This design was run with a modified .lib file in place of the original IHP SG13G2 PDK's. Gate delays, capacitances and power were changed (see the excerpt below), so these are not the results of the original IHP SG13G2. The PDK's .lef, .gds and wire RC files are unchanged.

File: src/rtl/pulse_stretcher.sv
// Stretches one-cycle event strobes into pulses with guaranteed minimum high and low widths.
// Optional `PULSE_STRETCH_RETRIGGER_EN: a strobe during the high phase extends the pulse instead of queueing.
module pulse_stretcher #(
    parameter int DIV        = 2,
    parameter int HIGH_TICKS = 8,
    parameter int LOW_TICKS  = 8,
    parameter int QDEPTH_W   = 2
) (
    input  logic                clk,
    input  logic                rst_n,
    input  logic                trigger,
    output logic                result,
    output logic                busy,
    output logic [QDEPTH_W-1:0] pending,
    output logic                overflow
);

    localparam int PW   = (DIV > 1) ? $clog2(DIV) : 1;
    localparam int TMAX = (HIGH_TICKS > LOW_TICKS) ? HIGH_TICKS : LOW_TICKS;
    localparam int TW   = (TMAX > 1) ? $clog2(TMAX) : 1;

    localparam logic [PW-1:0]       PRESC_LAST = PW'(DIV - 1);
    localparam logic [TW-1:0]       HIGH_LAST  = TW'(HIGH_TICKS - 1);
    localparam logic [TW-1:0]       LOW_LAST   = TW'(LOW_TICKS - 1);
    localparam logic [QDEPTH_W-1:0] PEND_MAX   = '1;

    typedef enum logic [1:0] {IDLE, HIGH, GAP} state_t;

    state_t              state_q, state_d;
    logic [PW-1:0]       presc_q, presc_d;
    logic [TW-1:0]       tcnt_q, tcnt_d;
    logic [QDEPTH_W-1:0] pend_q, pend_d;
    logic                result_q;
    logic                ovf_q, ovf_d;
    logic                tick, enq, deq;
`ifdef PULSE_STRETCH_RETRIGGER_EN
    logic                rt_q, rt_d;
`endif

    always_comb begin
        tick    = (presc_q == PRESC_LAST);
        presc_d = tick ? '0 : presc_q + 1'b1;
        state_d = state_q;
        tcnt_d  = tcnt_q;
        deq     = 1'b0;
        enq     = trigger;
`ifdef PULSE_STRETCH_RETRIGGER_EN
        // Strobes in HIGH are remembered and restart the count on the next tick.
        rt_d = rt_q;
        if (state_q == HIGH) begin
            enq = 1'b0;
            if (trigger) rt_d = 1'b1;
        end
`endif
        if (tick) begin
            case (state_q)
                IDLE: begin
                    if (pend_q != '0) begin
                        state_d = HIGH;
                        tcnt_d  = '0;
                        deq     = 1'b1;
                    end
                end
                HIGH: begin
`ifdef PULSE_STRETCH_RETRIGGER_EN
                    if (rt_q || trigger) begin
                        tcnt_d = '0;
                        rt_d   = 1'b0;
                    end else
`endif
                    if (tcnt_q == HIGH_LAST) begin
                        state_d = GAP;
                        tcnt_d  = '0;
                    end else begin
                        tcnt_d = tcnt_q + 1'b1;
                    end
                end
                GAP: begin
                    if (tcnt_q == LOW_LAST) begin
                        tcnt_d = '0;
                        if (pend_q != '0) begin
                            state_d = HIGH;
                            deq     = 1'b1;
                        end else begin
                            state_d = IDLE;
                        end
                    end else begin
                        tcnt_d = tcnt_q + 1'b1;
                    end
                end
                default: state_d = IDLE;
            endcase
        end

        ovf_d  = 1'b0;
        pend_d = pend_q;
        if (enq && !deq) begin
            if (pend_q == PEND_MAX) ovf_d = 1'b1;
            else                    pend_d = pend_q + 1'b1;
        end else if (!enq && deq) begin
            pend_d = pend_q - 1'b1;
        end
    end

    always_ff @(posedge clk or negedge rst_n) begin
        if (!rst_n) begin
            state_q  <= IDLE;
            presc_q  <= '0;
            tcnt_q   <= '0;
            pend_q   <= '0;
            result_q <= 1'b0;
            ovf_q    <= 1'b0;
`ifdef PULSE_STRETCH_RETRIGGER_EN
            rt_q     <= 1'b0;
`endif
        end else begin
            state_q  <= state_d;
            presc_q  <= presc_d;
            tcnt_q   <= tcnt_d;
            pend_q   <= pend_d;
            result_q <= (state_d == HIGH);
            ovf_q    <= ovf_d;
`ifdef PULSE_STRETCH_RETRIGGER_EN
            rt_q     <= rt_d;
`endif
        end
    end

    assign result   = result_q;
    assign busy     = (state_q != IDLE) || (pend_q != '0);
    assign pending  = pend_q;
    assign overflow = ovf_q;

endmodule

File: config.mk
export PLATFORM = ihp-sg13g2
export DESIGN_NAME = pulse_stretcher
export DESIGN_NICKNAME = d
export VERILOG_FILES = /design/src/rtl/pulse_stretcher.sv
export SDC_FILE = /design/constraint.sdc
export NUM_CORES = 1
export LEC_CHECK = 0
export BUFFER_PORTS_ARGS = -buffer_cell sg13g2_buf_4
export CORE_AREA = 18 18 81 84
export DETAILED_ROUTE_END_ITERATION = 7
export DIE_AREA = 0 0 99 102
export GPL_TIMING_DRIVEN = 0
export LIB_FILES = /design/modified/sg13g2_stdcell_typ_1p20V_25C.lib
export PLACE_DENSITY = 0.46
export RECOVER_POWER = 25
export SYNTH_ARGS = -nofsm -noshare
export SYNTH_HDL_FRONTEND = slang
export SYNTH_SLANG_ARGS = --single-unit
File: constraint.sdc
create_clock -name clk -period 0.8 [get_ports clk]
set_input_delay 0 -clock clk [delete_from_list [all_inputs] [get_ports clk]]
set_output_delay 0 -clock clk [all_outputs]
set_load 0.01 [all_outputs]
File: ihp-sg13g2_excerpts/config.mk
# From ihp-sg13g2/config.mk (excerpt)
# A value set with ?= is a default, which the design's own settings replace.
export DONT_USE_CELLS += \
sg13g2_lgcp_1 \
sg13g2_sighold \
sg13g2_slgcp_1 \
sg13g2_dfrbp_2
export IO_PLACER_V ?= Metal2
export IO_PLACER_H ?= Metal3
export MIN_ROUTING_LAYER    ?= Metal2
export MAX_ROUTING_LAYER    ?= Metal5
File: ihp-sg13g2_excerpts/tech.lef
# From ihp-sg13g2/lef/sg13g2_tech.lef (excerpt)
LAYER Metal1
  TYPE ROUTING ;
  DIRECTION HORIZONTAL ;
  PITCH 0.42 ;
  WIDTH 0.16 ;
END Metal1
LAYER Metal2
  TYPE ROUTING ;
  DIRECTION VERTICAL ;
  PITCH 0.48 ;
  WIDTH 0.20 ;
END Metal2
LAYER Metal3
  TYPE ROUTING ;
  DIRECTION HORIZONTAL ;
  PITCH 0.42 ;
  WIDTH 0.20 ;
END Metal3
LAYER Metal4
  TYPE ROUTING ;
  DIRECTION VERTICAL ;
  PITCH 0.48 ;
  WIDTH 0.20 ;
END Metal4
LAYER Metal5
  TYPE ROUTING ;
  DIRECTION HORIZONTAL ;
  PITCH 0.42 ;
  WIDTH 0.20 ;
END Metal5
# From ihp-sg13g2/lef/sg13g2_stdcell.lef (excerpt)
SITE CoreSite
  CLASS CORE ;
  SIZE 0.48 BY 3.78 ;
END CoreSite
File: ihp-sg13g2_excerpts/setRC.tcl
# From ihp-sg13g2/setRC.tcl (excerpt)
# Resistance in kohm and capacitance in pF, per um of wire. Final timing uses extracted values instead.
set_layer_rc -layer Metal2 -resistance 2.53519E-03 -capacitance 1.69121E-04
set_layer_rc -layer Metal3 -resistance 1.54329E-03 -capacitance 1.82832E-04
set_layer_rc -layer Metal4 -resistance 6.31424E-04 -capacitance 1.66454E-04
set_layer_rc -layer Metal5 -resistance 6.84051E-04 -capacitance 8.57431E-05
set_wire_rc -signal -resistance 2.07259E-03 -capacitance 1.73072E-04
set_wire_rc -clock -resistance 2.48603E-03 -capacitance 1.44812E-04
File: ihp-sg13g2_excerpts/modified/cells.lib
/* modified .lib: these are not the original PDK's values */
/* Excerpt of the modified library that the flow read. Cells: for some kinds of gate, the type with
   the most instances after synthesis (run 1). Some cells of the worst setup path after layout (run
   1) are included. Some of that path's arcs have their delay table, with only the index points near
   the path's slews and loads. Of an arc's conditions, only those that set its delay on the path are
   kept. Further tables are examples, with their first few index points only. Other cells,
   attributes and tables are omitted. */
/* /design/modified/sg13g2_stdcell_typ_1p20V_25C.lib (modified) */
library (sg13g2_stdcell_typ_1p20V_25C) {
  delay_model : table_lookup;
  capacitive_load_unit (1,pf);
  leakage_power_unit : "1pW";
  time_unit : "1ns";
  voltage_unit : "1V";
  input_threshold_pct_fall : 50;
  input_threshold_pct_rise : 50;
  nom_voltage : 1.2;
  output_threshold_pct_fall : 50;
  output_threshold_pct_rise : 50;
  slew_lower_threshold_pct_fall : 20;
  slew_lower_threshold_pct_rise : 20;
  slew_upper_threshold_pct_fall : 80;
  slew_upper_threshold_pct_rise : 80;
  power_lut_template (POWER_7x7ds1) {
    variable_1 : input_transition_time;
    variable_2 : total_output_net_capacitance;
  }
  lu_table_template (TIMING_DELAY_7x7ds1) {
    variable_1 : input_net_transition;
    variable_2 : total_output_net_capacitance;
  }
  power_lut_template (passive_POWER_7x1ds1) {
    variable_1 : input_transition_time;
  }
  cell (sg13g2_a21o_1) {
    area : 12.7008;
    pin (X) {
      direction : "output";
      function : "((A1*A2)+B1)";
      max_capacitance : 0.3;
      timing () {
        related_pin : "B1";
        timing_sense : positive_unate;
        timing_type : combinational;
        when : "(A1 * !A2)";
        cell_rise (TIMING_DELAY_7x7ds1) {
          index_1 ("0.0186, 0.0966");
          index_2 ("0.001, 0.0234");
          values ( \
            "0.0555386, 0.125141", \
            "0.091296, 0.162537" \
          );
        }
      }
    }
    pin (A1) {
      direction : "input";
      capacitance : 0.00244582;
    }
    pin (A2) {
      direction : "input";
      capacitance : 0.00252661;
    }
    pin (B1) {
      direction : "input";
      capacitance : 0.00236847;
    }
  }
  cell (sg13g2_a21oi_1) {
    area : 9.072;
    cell_leakage_power : 68.6862;
    pin (Y) {
      direction : "output";
      function : "!((A1*A2)+B1)";
      max_capacitance : 0.3;
      internal_power () {
        related_pin : "B1";
        rise_power (POWER_7x7ds1) {
          index_1 ("0.0186, 0.0966");
          index_2 ("0.001, 0.0234, 0.039");
          values ( \
            "0.00171973, 0.00206285, 0.0020312", \
            "0.00167415, 0.00187201, 0.00190884" \
          );
        }
      }
    }
    pin (A1) {
      direction : "input";
      capacitance : 0.00271253;
    }
    pin (A2) {
      direction : "input";
      capacitance : 0.00274454;
    }
    pin (B1) {
      direction : "input";
      capacitance : 0.00259046;
    }
  }
  cell (sg13g2_and4_2) {
    area : 16.3296;
    cell_leakage_power : 132.177;
    pin (X) {
      direction : "output";
      function : "(A*B*C*D)";
      max_capacitance : 0.6;
      timing () {
        related_pin : "A";
        timing_sense : positive_unate;
        timing_type : combinational;
        cell_rise (TIMING_DELAY_7x7ds1) {
          index_1 ("0.0186, 0.0966");
          index_2 ("0.001, 0.0468");
          values ( \
            "0.0839393, 0.142648", \
            "0.102793, 0.161631" \
          );
        }
      }
    }
    pin (A) {
      direction : "input";
      capacitance : 0.00206509;
    }
    pin (B) {
      direction : "input";
      capacitance : 0.00216854;
    }
    pin (C) {
      direction : "input";
      capacitance : 0.00216664;
    }
    pin (D) {
      direction : "input";
      capacitance : 0.00217248;
    }
  }
  cell (sg13g2_buf_1) {
    area : 7.2576;
    cell_leakage_power : 63.9839;
    pin (X) {
      direction : "output";
      function : "A";
      max_capacitance : 0.3;
      timing () {
        related_pin : "A";
        timing_sense : positive_unate;
        timing_type : combinational;
        cell_rise (TIMING_DELAY_7x7ds1) {
          index_1 ("0.0186, 0.0966, 0.174");
          index_2 ("0.001, 0.0234, 0.039");
          values ( \
            "0.0357846, 0.0830268, 0.114402", \
            "0.0597415, 0.107444, 0.13887", \
            "0.0747274, 0.122961, 0.154327" \
          );
        }
      }
    }
    pin (A) {
      direction : "input";
      capacitance : 0.00251236;
    }
  }
  cell (sg13g2_dfrbpq_1) {
    area : 48.9888;
    cell_leakage_power : 556.462;
    pin (Q) {
      direction : "output";
      function : "IQ";
      max_capacitance : 0.3;
      timing () {
        related_pin : "CLK";
        timing_sense : non_unate;
        timing_type : rising_edge;
        cell_rise (TIMING_DELAY_7x7ds1) {
          index_1 ("0.0186, 0.0966");
          index_2 ("0.001, 0.0234");
          values ( \
            "0.10004, 0.141796", \
            "0.124085, 0.166209" \
          );
        }
      }
    }
    pin (CLK) {
      direction : "input";
      capacitance : 0.00271429;
      internal_power () {
        rise_power (passive_POWER_7x1ds1) {
          index_1 ("0.0186, 0.0966");
          values ( \
            "0.0079537, 0.00767556" \
          );
        }
      }
    }
    pin (D) {
      direction : "input";
      capacitance : 0.00139123;
    }
    pin (RESET_B) {
      direction : "input";
      capacitance : 0.00498493;
    }
    ff (IQ,IQN) {
      clear : "RESET_B'";
      clocked_on : "CLK";
      next_state : "D";
    }
  }
  cell (sg13g2_inv_1) {
    area : 5.4432;
    cell_leakage_power : 67.4134;
    pin (Y) {
      direction : "output";
      function : "!(A)";
      max_capacitance : 0.3;
      timing () {
        related_pin : "A";
        timing_sense : negative_unate;
        timing_type : combinational;
        cell_rise (TIMING_DELAY_7x7ds1) {
          index_1 ("0.0186, 0.0966, 0.174");
          index_2 ("0.001, 0.0234, 0.039");
          values ( \
            "0.0146009, 0.0602768, 0.0909773", \
            "0.0282817, 0.0904391, 0.122363", \
            "0.0351161, 0.114331, 0.149978" \
          );
        }
      }
    }
    pin (A) {
      direction : "input";
      capacitance : 0.0031542;
    }
  }
  cell (sg13g2_mux2_1) {
    area : 18.144;
    cell_leakage_power : 285.753;
    pin (X) {
      direction : "output";
      function : "(!S*A0)+(S*A1)";
      max_capacitance : 0.3;
      timing () {
        related_pin : "S";
        timing_sense : negative_unate;
        timing_type : combinational;
        when : "(A0 * !A1)";
        cell_fall (TIMING_DELAY_7x7ds1) {
          index_1 ("0.0966, 0.174");
          index_2 ("0.001, 0.0234");
          values ( \
            "0.142753, 0.197538", \
            "0.160411, 0.215097" \
          );
        }
      }
    }
    pin (A0) {
      direction : "input";
      capacitance : 0.00336447;
    }
    pin (A1) {
      direction : "input";
      capacitance : 0.00349038;
    }
    pin (S) {
      direction : "input";
      capacitance : 0.00611088;
    }
  }
  cell (sg13g2_nand2_1) {
    area : 7.2576;
    cell_leakage_power : 97.4947;
    pin (Y) {
      direction : "output";
      function : "!(A*B)";
      max_capacitance : 0.3;
    }
    pin (A) {
      direction : "input";
      capacitance : 0.00343426;
    }
    pin (B) {
      direction : "input";
      capacitance : 0.00354396;
    }
  }
  cell (sg13g2_nand2b_1) {
    area : 9.072;
    pin (Y) {
      direction : "output";
      function : "!(!A_N*B)";
      max_capacitance : 0.3;
      timing () {
        related_pin : "A_N";
        timing_sense : positive_unate;
        timing_type : combinational;
        cell_rise (TIMING_DELAY_7x7ds1) {
          index_1 ("0.0186, 0.0966");
          index_2 ("0.001, 0.0234");
          values ( \
            "0.0526108, 0.118739", \
            "0.0862955, 0.153" \
          );
        }
      }
    }
    pin (A_N) {
      direction : "input";
      capacitance : 0.00266819;
    }
    pin (B) {
      direction : "input";
      capacitance : 0.00360019;
    }
  }
  cell (sg13g2_nor2_1) {
    area : 7.2576;
    cell_leakage_power : 50.5833;
    pin (Y) {
      direction : "output";
      function : "!(A+B)";
      max_capacitance : 0.3;
      timing () {
        related_pin : "A";
        timing_sense : negative_unate;
        timing_type : combinational;
        cell_rise (TIMING_DELAY_7x7ds1) {
          index_1 ("0.0186, 0.0966, 0.174");
          index_2 ("0.001, 0.0234");
          values ( \
            "0.0381726, 0.157354", \
            "0.0597056, 0.185676", \
            "0.0714059, 0.210388" \
          );
        }
      }
    }
    pin (A) {
      direction : "input";
      capacitance : 0.00361841;
    }
    pin (B) {
      direction : "input";
      capacitance : 0.00347368;
    }
  }
  cell (sg13g2_o21ai_1) {
    area : 9.072;
    cell_leakage_power : 93.7136;
    pin (Y) {
      direction : "output";
      function : "!((A1+A2)*B1)";
      max_capacitance : 0.3;
      timing () {
        related_pin : "A1";
        timing_sense : negative_unate;
        timing_type : combinational;
        cell_rise (TIMING_DELAY_7x7ds1) {
          index_1 ("0.0186, 0.0966");
          index_2 ("0.001, 0.0234");
          values ( \
            "0.0594889, 0.199028", \
            "0.08486, 0.227868" \
          );
        }
      }
      internal_power () {
        related_pin : "B1";
        rise_power (POWER_7x7ds1) {
          index_1 ("0.0186, 0.0966");
          index_2 ("0.001, 0.0234");
          values ( \
            "0.00141543, 0.00184466", \
            "0.00128725, 0.0016474" \
          );
        }
      }
    }
    pin (A1) {
      direction : "input";
      capacitance : 0.0043493;
    }
    pin (A2) {
      direction : "input";
      capacitance : 0.00430937;
    }
    pin (B1) {
      direction : "input";
      capacitance : 0.00414042;
    }
  }
  cell (sg13g2_or4_1) {
    area : 14.5152;
    cell_leakage_power : 143.966;
    pin (X) {
      direction : "output";
      function : "(A+B+C+D)";
      max_capacitance : 0.3;
      timing () {
        related_pin : "A";
        timing_sense : positive_unate;
        timing_type : combinational;
        cell_rise (TIMING_DELAY_7x7ds1) {
          index_1 ("0.0186, 0.0966");
          index_2 ("0.001, 0.0234, 0.039");
          values ( \
            "0.0520135, 0.105637, 0.13966", \
            "0.0851851, 0.138691, 0.172725" \
          );
        }
      }
    }
    pin (A) {
      direction : "input";
      capacitance : 0.00284664;
    }
    pin (B) {
      direction : "input";
      capacitance : 0.00274687;
    }
    pin (C) {
      direction : "input";
      capacitance : 0.00271083;
    }
    pin (D) {
      direction : "input";
      capacitance : 0.00262052;
    }
  }
  cell (sg13g2_xor2_1) {
    area : 14.5152;
    cell_leakage_power : 112.738;
    pin (X) {
      direction : "output";
      function : "(A^B)";
      max_capacitance : 0.3;
      timing () {
        related_pin : "A";
        timing_sense : non_unate;
        timing_type : combinational;
        cell_rise (TIMING_DELAY_7x7ds1) {
          index_1 ("0.0186, 0.0966, 0.174");
          index_2 ("0.001, 0.0234, 0.039");
          values ( \
            "0.0534408, 0.173507, 0.25574", \
            "0.079479, 0.203628, 0.286129", \
            "0.0954135, 0.228983, 0.312175" \
          );
        }
      }
    }
    pin (A) {
      direction : "input";
      capacitance : 0.00574527;
    }
    pin (B) {
      direction : "input";
      capacitance : 0.00513561;
    }
  }
}
Results with the modified .lib:
**Use of the excerpt's cells after synthesis (run 1)**

Cells by type:

| cell | number | total area (µm²) |
|---|---|---|
| dfrbpq_1 | 10 | 489.9 |
| o21ai_1 | 8 | 72.6 |
| inv_1 | 6 | 32.7 |
| a21oi_1 | 5 | 45.4 |
| nand2_1 | 5 | 36.3 |
| nor2_1 | 3 | 21.8 |
| mux2_1 | 2 | 36.3 |
| xor2_1 | 2 | 29.0 |
| a21o_1 | 2 | 25.4 |
| nand2b_1 | 2 | 18.1 |
| buf_1 | 2 | 14.5 |
| and4_2 | 1 | 16.3 |
| or4_1 | 1 | 14.5 |
| other types (8) | 10 | 103.3 |
| total | 59 | 956.1 |

**Slew, load and delay along the final worst setup path (run 1)**

Loads are pin plus wire capacitance. Wire resistance can move a delay away from a plain table lookup.

- Path kind: register to register
- Launch clock arrival: 0.1079 ns

Arcs:

| cell | arc | edges | wire delay to the input (ns) | input transition (ns) | fanout | output load (pF) | arc delay (ns) | arrival at the output (ns) |
|---|---|---|---|---|---|---|---|---|
| dfrbpq_1 | CLK -> Q | rise -> rise | 0.0000 | 0.0366 | 1 | 0.0027 | 0.1088 | 0.2167 |
| buf_1 | A -> X | rise -> rise | 0.0000 | 0.0149 | 2 | 0.0122 | 0.0581 | 0.2748 |
| buf_4 | A -> X | rise -> rise | 0.0002 | 0.0414 | 8 | 0.0431 | 0.0844 | 0.3594 |
| nand2b_1 | A_N -> Y | rise -> rise | 0.0006 | 0.0419 | 1 | 0.0032 | 0.0693 | 0.4293 |
| a21o_1 | B1 -> X | rise -> rise | 0.0000 | 0.0417 | 4 | 0.0206 | 0.1274 | 0.5567 |
| mux2_1 | S -> X | rise -> fall | 0.0001 | 0.0998 | 1 | 0.0041 | 0.1511 | 0.7080 |
| mux2_1 | A1 -> X | fall -> fall | 0.0000 | 0.0316 | 1 | 0.0021 | 0.0879 | 0.7959 |

- Arrival: 0.7959 ns
- Data required time: 0.8426 ns
- Setup slack: 0.0467 ns

Results with the modified .lib:
==> metrics.md, run 1 <==
| Metric | Value |
|---|---|
| Wire length on Metal3 | 751 um |
| Synth Register Bits | 10 |
| R2r startpoint | state_q[0] |
| Sequential cell area fraction in the yosys report | 0.512 |
| Worst path most repeated cell | mux2_1 |
| Site Rows | 17 |
| Status | finished, final reports clean |
| Max-fanout violation count | 0 |
| Setup Viol. Count Final | 0 |
| All-Layer GR Usage | 0.0243 |
| CTS root buf | buf_2 |
| H-tree depth | 1 |
| Initial core utilization | 0.238 |
| Wire per inst | 21.0 um |
| Final Max Slew Viols | 0 |
| Power per standard cell area | 1210 nW/um^2 |
| Crit-path cells | buf_1 -> buf_4 -> nand2b_1 -> a21o_1 -> mux2_1 -> mux2_1 |
| Metal2 WL | 884 um |
| Tap Cells | 0 |
| Fin. Hold Viols | 0 |
| Clock sinks | 10 |
| Global-route wire length before repair | 2650 um |
| Ports | 8 |
| Setup tns final | 0 ns |
| Mapped Area | 956 um^2 |
| Core Area | 4010 um^2 |
| PortBufs | 7 |
| Drt drc | 0 |
| Commonest non-fill, non-tap cells in the layout | buf_1 (9), dfrbpq_1 (9), o21ai_1 (8), buf_4 (7), inv_1 (6) |
| Mean number of vias per cell | 5.83 |
| CTS Buf Count | 3 |
| Worst-path cell with the longest stage delay | mux2_1 |
| Max-slew headroom | 0.933 |
| Data required time of the critical path | 0.84 ns |
| Ant. Diodes | 0 |
| Placer Congestion | 0.441 |
| Worst Setup SP | state_q[0] |
| Die width | 99 um |
| Largest net degree at the start of global routing | 9 |
| Register clock-pin slew on the reported worst setup and hold paths | 0.04 ns |
| Unique cell type count in the Yosys netlist | 21 |
| Max Cap Violations | 0 |
| Syn_nets | 62 |
| Fmax | 1330 MHz |
| Placed Cells | 71 |
| Final HPWL DP | 1190 um |
| Endpoint type of the worst setup path | register |
| Gr ovfl total | 0 |
| HP Class | input pin to async pin |
| Final instance area | 1160 um^2 |
| Routed WL | 1640 um |
| Initial antenna violation count | 0 |
| Post-Place Cell Area | 1090 um^2 |
| Yosys warnings | 1 |
| Layout fillers | 290 |
| RSZ-0062 raised after global routing | no |
| Die area | 10,100 um^2 |
| Clock Path Buffers | 2 |
| Metal4 wire length | 3 um |
| Crit path DAT | 0.80 ns |
| Clock Skew | 0.00483 ns |
| DR vias | 455 |
| Worst-Margin Slew | 0.167 ns |
| Worst Setup Start Kind | register |
| Crit path kind | register to register |
| Leakage | 219 nW |
| Average cell area after synthesis | 16.2 um^2 |
| Vias in the first global route | 487 |
| Area Growth Syn to Fin | 21.6% |
| CP Buf/Inv Count | 2 |
| Final Cycle Share | 0.942 |
| Share of cells above drive strength 1 | 0.167 |
| Die Y | 102 um |
| Cell family with most CP delay | multiplexers |
| Hold WS | 0.0273 ns |
| DR pass1 iterations | 3 |
| CTS tree | built |
| Maximum vdd drop | 7960 uV |
| CP max FO | 8 |
| Mapped Cells | 59 |
| Final ANT Viol Nets | 0 |
| Max stage delay on crit path | 0.15 ns |
| Initial DRC Count | 20 |
| Non-Filler Instances | 78 |
| Min Tclk post-route | 0.753 ns |
| Nets@finish | 83 |
| Clock Latency Late Sink | 0.11 ns |
==> cell usage after synthesis <==
| cell | instances | area [um^2] |
|---|---|---|
| a21o_1 | 2 | 25.4 |
| a21oi_1 | 5 | 45.4 |
| a22oi_1 | 2 | 21.7 |
| and2_1 | 1 | 9.07 |
| and3_1 | 1 | 12.7 |
| and4_2 | 1 | 16.3 |
| buf_1 | 2 | 14.5 |
| dfrbpq_1 | 10 | 490 |
| inv_1 | 6 | 32.7 |
| mux2_1 | 2 | 36.3 |
| nand2_1 | 5 | 36.3 |
| nand2b_1 | 2 | 18.1 |
| nand3_1 | 2 | 18.1 |
| nand3b_1 | 1 | 12.7 |
| nand4_1 | 1 | 10.9 |
| nor2_1 | 3 | 21.8 |
| nor3_1 | 1 | 9.07 |
| o21ai_1 | 8 | 72.6 |
| or2_1 | 1 | 9.07 |
| or4_1 | 1 | 14.5 |
| xor2_1 | 2 | 29.0 |
==> final cells by class <==
class | instances | area, um^2 | share of cell area
Inverter | 6 | 32.7 | 0.0281
Buffer | 2 | 14.5 | 0.0125
Clock buffer | 3 | 27.2 | 0.0234
Timing Repair Buffer | 16 | 178 | 0.153
Sequential cell | 10 | 492 | 0.423
Multi-Input combinational cell | 41 | 419 | 0.360
==> routing by layer <==
layer   track usage  vias up  share of wire
Metal3       0.0427        2           0.46
Metal1            -      250              -
Metal2       0.0555      203           0.54
Metal5            0        -              0
Metal4            0        0         0.0018
==> worst paths after layout <==
check | endpoint | slack [ns] | cells past startpoint
max | pending[0] | 0.05 | 6
min | tcnt_q[2] | 0.03 | 1
max reg2reg | pending[0] | 0.05 | 6
min reg2reg | tcnt_q[2] | 0.19 | 1
max in group asynchronous | presc_q | 0.58 | 2
min in group clk | tcnt_q[2] | 0.19 | 1
==> where the power goes <==
part / switching (mW) / total, mW / internal, mW
logic: 0.282 / 0.527 / 0.245
clock network: 0.0994 / 0.183 / 0.0837
registers: 0.0706 / 0.694 / 0.623
==> through the flow <==
stage / worst slack, ns / power (mW) / utilization
6_report: 0.0467 / 1.40 / 0.290
5_1_grt: 0.000443 / 1.51 / 0.290
4_1_cts: 0.00395 / 1.39 / 0.286
3_5_place_dp: -0.0696 / 1.17 / 0.273
3_3_place_gp: -0.0669 / 1.15 / 0.264
2_1_floorplan: 0.0276 / 1.02 / -
==> flip-flops by register name, indices dropped and copies added (netlist names) <==
register / count
result: 1
state_q: 2
presc_q: 1
overflow: 1
tcnt_q: 3
pending: 2
==> what timing repair did <==
item,CTS,global route
setup buffers,3,0
endpoints found under the hold margin,0,1
pin swaps,2,0
setup endpoints to repair,3,4
hold buffers,0,1
gates resized for setup,1,3
==> cell families (layout without fill, tap and decap cells) <==
| group | count (synthesis) | count (layout) | synth area share |
|---|---|---|---|
| and+or+nand+nor | 20 | 20 | 0.197 |
| AOI/OAI and AO/OA | 17 | 17 | 0.173 |
| muxes | 2 | 2 | 0.0380 |
| buffers and inverters | 8 | 27 | 0.0493 |
| DFF | 10 | 10 | 0.512 |
| xor gates and xnor gates | 2 | 2 | 0.0304 |
Power figures use the tool's default switching activity.
==> run 2, diff against run 1 <==
--- a/config.mk
+++ b/config.mk
@@ -6,9 +6,10 @@
 export NUM_CORES = 1
 export LEC_CHECK = 0
 export BUFFER_PORTS_ARGS = -buffer_cell sg13g2_buf_4
-export CORE_AREA = 18 18 81 84
+export CORE_AREA = 24 24 87 90
+export CTS_CLUSTER_SIZE = 8
 export DETAILED_ROUTE_END_ITERATION = 7
-export DIE_AREA = 0 0 99 102
+export DIE_AREA = 0 0 111 114
 export GPL_TIMING_DRIVEN = 0
 export LIB_FILES = /design/modified/sg13g2_stdcell_typ_1p20V_25C.lib
 export PLACE_DENSITY = 0.46
@@ -16,3 +17,4 @@
 export SYNTH_ARGS = -nofsm -noshare
 export SYNTH_HDL_FRONTEND = slang
 export SYNTH_SLANG_ARGS = --single-unit
+export TNS_END_PERCENT = 5
Results with the modified .lib:
==> metrics.md, run 2 (synthesized netlist as in run 1, its figures left out) <==
| Metric | Value |
|---|---|
| Status | finished, final reports clean |
| Core Area | 3800 um^2 (-5.2%) |
| Clock sinks | 10 (unchanged) |
| Most common cell after layout, fill and taps aside | buf_1 |
| DR pass1 iterations | 4 (+1) |
| Initial antenna violation count | 0 (unchanged) |
| Initial DRC Count | 42 (+110%) |
| Area Growth Syn to Fin | 20.7% |
| Share of cells above drive strength 1 | 0.114 (-0.0527) |
| Fmax | 1340 MHz (+0.92%) |
| Leakage | 206 nW (-5.8%) |
| Drt drc | 0 (unchanged) |
| Critical Path Sink | pending[0] |
| Global-route wire length before repair | 2690 um (+1.6%) |
| HP Class | input pin to register |
| Routed WL | 1680 um (+2.5%) |
| Worst Setup Start Kind | register |
| PortBufs | 7 (unchanged) |
| Die Y | 114 um (+12%) |
| Layout fillers | 266 (-8.3%) |
| Clock Skew | 0.000123 ns (-0.00470 ns) |
| Crit-path cells | buf_1 -> buf_2 -> nand2b_1 -> a21o_1 -> mux2_1 -> mux2_1 |
| Die width | 111 um (+12%) |
| Commonest non-fill, non-tap cells in the layout | buf_1 (12), dfrbpq_1 (10), o21ai_1 (8), inv_1 (6) |
| Die area | 12,700 um^2 (+25%) |
| Largest register FFs | 3 (unchanged) |
| Max Cap Violations | 0 (unchanged) |
| Worst-path cell with the longest stage delay | a21o_1 |
| Largest Register | tcnt_q |
| Gr ovfl total | 0 (unchanged) |
| Worst path most repeated cell | mux2_1 |
| Final Cycle Share | 0.933 (-0.00856) |
| Site Rows | 16 (-1) |
| Max-fanout violation count | 0 (unchanged) |
| Initial core utilization | 0.251 (+0.0130) |
| All-Layer GR Usage | 0.0205 (-0.00384) |
| Ports | 8 (unchanged) |
| Endpoint type of the worst setup path | register |
| Min Tclk post-route | 0.746 ns (-0.00685 ns) |
| CTS Buf Count | 3 (unchanged) |
| Overall power | 1.39 mW (-0.81%) |
| Fin. Hold Viols | 0 (unchanged) |
| Setup Viol. Count Final | 0 (unchanged) |
| Vias in the first global route | 434 (-11%) |
| Final Util | 0.303 (+0.0134) |
| Maximum vdd drop | 6030 uV (-24%) |
| Placer Congestion | 0.470 (+6.7%) |
| Largest net degree at the start of global routing | 9 (unchanged) |
| Worst-Margin Slew | 0.158 ns (-0.00900 ns) |
| CP max FO | 8 (unchanged) |
| Max stage delay on crit path | 0.15 ns (about the same) |
| Worst r2r dst | pending[0] |
| Crit path kind | register to register |
| Clock Path Buffers | 2 (unchanged) |
| Clock Latency Late Sink | 0.11 ns (about the same) |
| Worst reg2reg path depth | 6 (unchanged) |
| H-tree depth | 1 (unchanged) |
| DR vias | 470 (+3.3%) |
| Final ANT Viol Nets | 0 (unchanged) |
| Max-slew headroom | 0.937 (+0.00359) |
| Final instance area | 1150 um^2 (-0.78%) |
| Worst hold start | trigger |
| R2r startpoint | state_q[0] |
| Final HPWL DP | 1270 um (+6.3%) |
| Nets@finish | 84 (+1.2%) |
| Power per standard cell area | 1210 nW/um^2 (about the same) |
| CTS tree | built |
| Non-Filler Instances | 79 (+1.3%) |
| Register clock-pin slew on the reported worst setup and hold paths | 0.04 ns (about the same) |
| Worst Setup SP | state_q[0] |
| Reg2Reg Setup Slack | 0.05 ns (about the same) |
| Tap Cells | 0 (unchanged) |
| Post-Place Cell Area | 1090 um^2 (unchanged) |
| Wire per inst | 21.3 um (+1.2%) |
| Mean number of vias per cell | 5.95 (+2.0%) |
| Crit path DAT | 0.79 ns (about the same) |
| Data required time of the critical path | 0.84 ns (about the same) |
| Final Max Slew Viols | 0 (unchanged) |
| Placed Cells | 71 (unchanged) |
| Ant. Diodes | 0 (unchanged) |
| CTS root buf | buf_2 |
==> run 2: cell count changes in the layout (fill, tap and decap cells not counted) <==
| cell | previous run | this run |
|---|---|---|
| buf_1 | 9 | 12 |
| dlygate4sd2_1 | 0 | 1 |
| dfrbpq_2 | 1 | 0 |
| dfrbpq_1 | 9 | 10 |
| buf_4 | 7 | 4 |
==> run 2: worst min path at each step <==
| stage | end | slack (ns) | cells after the start |
|---|---|---|---|
| floorplan | overflow | 0.06 | 0 |
| global placement | overflow | 0.13 | 2 |
| detailed placement | result | 0.12 | 1 |
| CTS | overflow | 0.009 | 2 |
| global route | overflow | 0.003 | 2 |
| finish | overflow | 0.01 | 2 |
==> run 2: critical path: cells and delay by family (launching register included) <==
family                 cells  cell delay [ns]
muxes                      2             0.20
AOI/OAI and AO/OA          1             0.15
buffers and inverters      2             0.13
DFF                        1             0.11
and+or+nand+nor            1             0.09
==> run 2: final cells by class <==
type	count	area, um^2	share of cell area
Multi-Input combinational cell	41	419	0.363
Buffer	2	14.5	0.0126
Timing Repair Buffer	17	171	0.148
Clock buffer	3	27.2	0.0236
Inverter	6	32.7	0.0283
Sequential cell	10	490	0.425
==> run 2: repair_timing <==
item | 4_1_cts | 5_1_grt
resized for setup | 1 | 2
hold buffers | 1 | 0
setup endpoints to repair | 3 | 4
setup buffers | 3 | 1
pin swaps | 2 | 1
endpoints found under the hold margin | 2 | 0
==> run 2: layer usage <==
layer	global-route usage	wire, um
Metal2	0.0609	977
Metal5	0	2
Metal4	0	51
Metal3	0.0259	648
==> run 2: through the flow <==
step	hold WS [ns]	TNS [ns]	setup slack (ns)
finish	0.0120	0	0.0535
global route	0.00335	-0.000264	-0.000264
CTS	0.00941	0	0.00873
detailed placement	0.120	-0.197	-0.0971
global placement	0.130	-0.115	-0.0781
floorplan	0.0621	0	0.0276
==> run 2: power by group <==
part	internal, mW	switching, mW
combinational	0.242	0.279
sequential	0.620	0.0696
clock	0.0836	0.0989
==> run 3, diff against run 2 <==
--- a/config.mk
+++ b/config.mk
@@ -12,7 +12,7 @@
 export DIE_AREA = 0 0 111 114
 export GPL_TIMING_DRIVEN = 0
 export LIB_FILES = /design/modified/sg13g2_stdcell_typ_1p20V_25C.lib
-export PLACE_DENSITY = 0.46
+export PLACE_DENSITY = 0.47
 export RECOVER_POWER = 25
 export SYNTH_ARGS = -nofsm -noshare
 export SYNTH_HDL_FRONTEND = slang
Results with the modified .lib:
==> metrics.md, run 3 (synthesized netlist as in run 1, its figures left out) <==
| Metric | Value |
|---|---|
| Crit path kind | register to register |
| Ant. Diodes | 0 (unchanged) |
| Layout fillers | 259 (-2.6%) |
| Drt drc | 0 (unchanged) |
| All-Layer GR Usage | 0.0210 (+0.000493) |
| Clock sinks | 10 (unchanged) |
| Area Growth Syn to Fin | 22.0% |
| Die width | 111 um (unchanged) |
| CTS tree | built |
| Largest net degree at the start of global routing | 9 (unchanged) |
| Worst Setup Start Kind | register |
| Fin. Hold Viols | 0 (unchanged) |
| Site Rows | 16 (unchanged) |
| Gr ovfl total | 0 (unchanged) |
| Share of cells above drive strength 1 | 0.203 (+0.0886) |
| Crit path DAT | 0.78 ns (about the same) |
| Nets@finish | 84 (unchanged) |
| Overall power | 1.41 mW (+1.4%) |
| CP max FO | 8 (unchanged) |
| Global-route wire length before repair | 2790 um (+3.8%) |
| Min Tclk post-route | 0.741 ns (-0.00529 ns) |
| Initial antenna violation count | 0 (unchanged) |
| Max-fanout violation count | 0 (unchanged) |
| Setup Viol. Count Final | 0 (unchanged) |
| Leakage | 206 nW (about the same) |
| Reg2Reg Setup Slack | 0.06 ns (about the same) |
| Final worst setup slack | 0.0588 ns (+0.00529 ns) |
| Worst-path cell with the longest stage delay | a21o_2 |
| Clock Latency Late Sink | 0.11 ns (about the same) |
| Max-slew headroom | 0.933 (-0.00359) |
| CTS root buf | buf_2 |
| Register clock-pin slew on the reported worst setup and hold paths | 0.04 ns (about the same) |
| Wire per inst | 21.8 um (+2.4%) |
| Endpoint type of the worst setup path | register |
| Die area | 12,700 um^2 (unchanged) |
| Fmax | 1350 MHz (+0.71%) |
| Status | finished, final reports clean |
| Clock Skew | 0.00185 ns (+0.00173 ns) |
| Die Y | 114 um (unchanged) |
| Tap Cells | 0 (unchanged) |
| RSZ-0062 raised after global routing | yes |
| Final Cycle Share | 0.926 (-0.00661) |
| Max Cap Violations | 0 (unchanged) |
| Largest register FFs | 3 (unchanged) |
| Vias in the first global route | 457 (+5.3%) |
| Initial core utilization | 0.251 (unchanged) |
| Metal4 wire length | 24 um (-53%) |
| DR pass1 iterations | 2 (-2) |
| Crit-path cells | buf_1 -> buf_4 -> nand2b_1 -> a21o_2 -> mux2_1 -> mux2_1 |
| Worst-Margin Slew | 0.167 ns (+0.00899 ns) |
| Initial DRC Count | 36 (-14%) |
| Ports | 8 (unchanged) |
| DR vias | 440 (-6.4%) |
| PortBufs | 7 (unchanged) |
| Max stage delay on crit path | 0.16 ns (about the same) |
| Clock Path Buffers | 2 (unchanged) |
| Mean number of vias per cell | 5.57 (-6.4%) |
| Wire length on Metal3 | 678 um (+4.6%) |
| Data required time of the critical path | 0.84 ns (about the same) |
| Placer Congestion | 0.470 (about the same) |
| H-tree depth | 1 (unchanged) |
| Commonest non-fill, non-tap cells in the layout | buf_1 (9), dfrbpq_1 (9), o21ai_1 (8), buf_4 (7) |
| Final HPWL DP | 1310 um (+3.6%) |
| Power per standard cell area | 1210 nW/um^2 (+0.31%) |
| HP Class | input pin to register |
| Core Area | 3800 um^2 (unchanged) |
| Routed WL | 1720 um (+2.4%) |
| Final Util | 0.307 (+0.00334) |
| Largest Register | tcnt_q |
| Dpl ws | -0.0916 ns (+0.00555 ns) |
| CTS Buf Count | 3 (unchanged) |
| Worst path most repeated cell | mux2_1 |
| Final ANT Viol Nets | 0 (unchanged) |
| Metal2 WL | 1020 um (+4.2%) |
| Maximum vdd drop | 3890 uV (-35%) |
| Final Max Slew Viols | 0 (unchanged) |
[run 3: cell count changes in the layout (fill, tap and decap cells not counted), sizes merged]
cell,change
buf,+2
dlygate4sd2,-1
dlygate4sd3,-1
[run 3: repair_timing]
action                     in CTS  in global routing
setup buffers                   2                  3
hold buffers                    0                  0
pin swaps                       2                  4
resized for setup               1                  6
setup endpoints to repair       3                  4
gates cloned                    0                  0
[run 3: final cells by class]
| class | count | area (um^2) | area share |
|---|---|---|---|
| plain buffers | 2 | 14.5 | 0.0124 |
| clock buffers | 3 | 27.2 | 0.0233 |
| inverters | 6 | 32.7 | 0.0280 |
| multi-input cells | 41 | 421 | 0.361 |
| flip-flops and latches | 10 | 492 | 0.421 |
| repair buffers | 17 | 180 | 0.154 |
[run 3: final timing paths]
path | start | endpoint | cells past startpoint
setup / recovery | state_q[0] | pending[0] | 6
hold / removal | trigger | overflow | 2
setup reg to reg | state_q[0] | pending[0] | 6
hold reg to reg | presc_q | state_q[0] | 1
max in group asynchronous | rst_n | tcnt_q[1] | 2
min in group asynchronous | rst_n | state_q[0] | 1
[run 3: per-stage QoR]
stage	cell area, um^2	hold WS [ns]	TNS, ns	instances
CTS	1140	0.00657	-0.00424	76
floorplan	956	0.0621	0	59
global route	1170	0.00576	-0.00175	79
finish	1170	0.0155	0	79
detailed placement	1090	0.126	-0.153	71
global placement	1060	0.130	-0.111	66
[run 3: metal layers]
metal,track usage,part of all wire,vias up
Metal4,0,0.014,0
Metal2,0.0578,0.59,180
Metal1,-,-,254
Metal3,0.0298,0.39,6
Metal5,0,0,-
[run 3: worst max-delay path: cells and delay by family (launching register included)]
family | cells | cell delay (ns)
buffers and inverters | 2 | 0.12
AOI/OAI and AO/OA | 1 | 0.16
DFF | 1 | 0.11
and+or+nand+nor | 1 | 0.08
muxes | 2 | 0.21
[run 3: power by group]
group          internal, mW  switching (mW)
combinational         0.258           0.280
sequential            0.624          0.0715
clock                0.0835          0.0950
total                 0.965           0.447
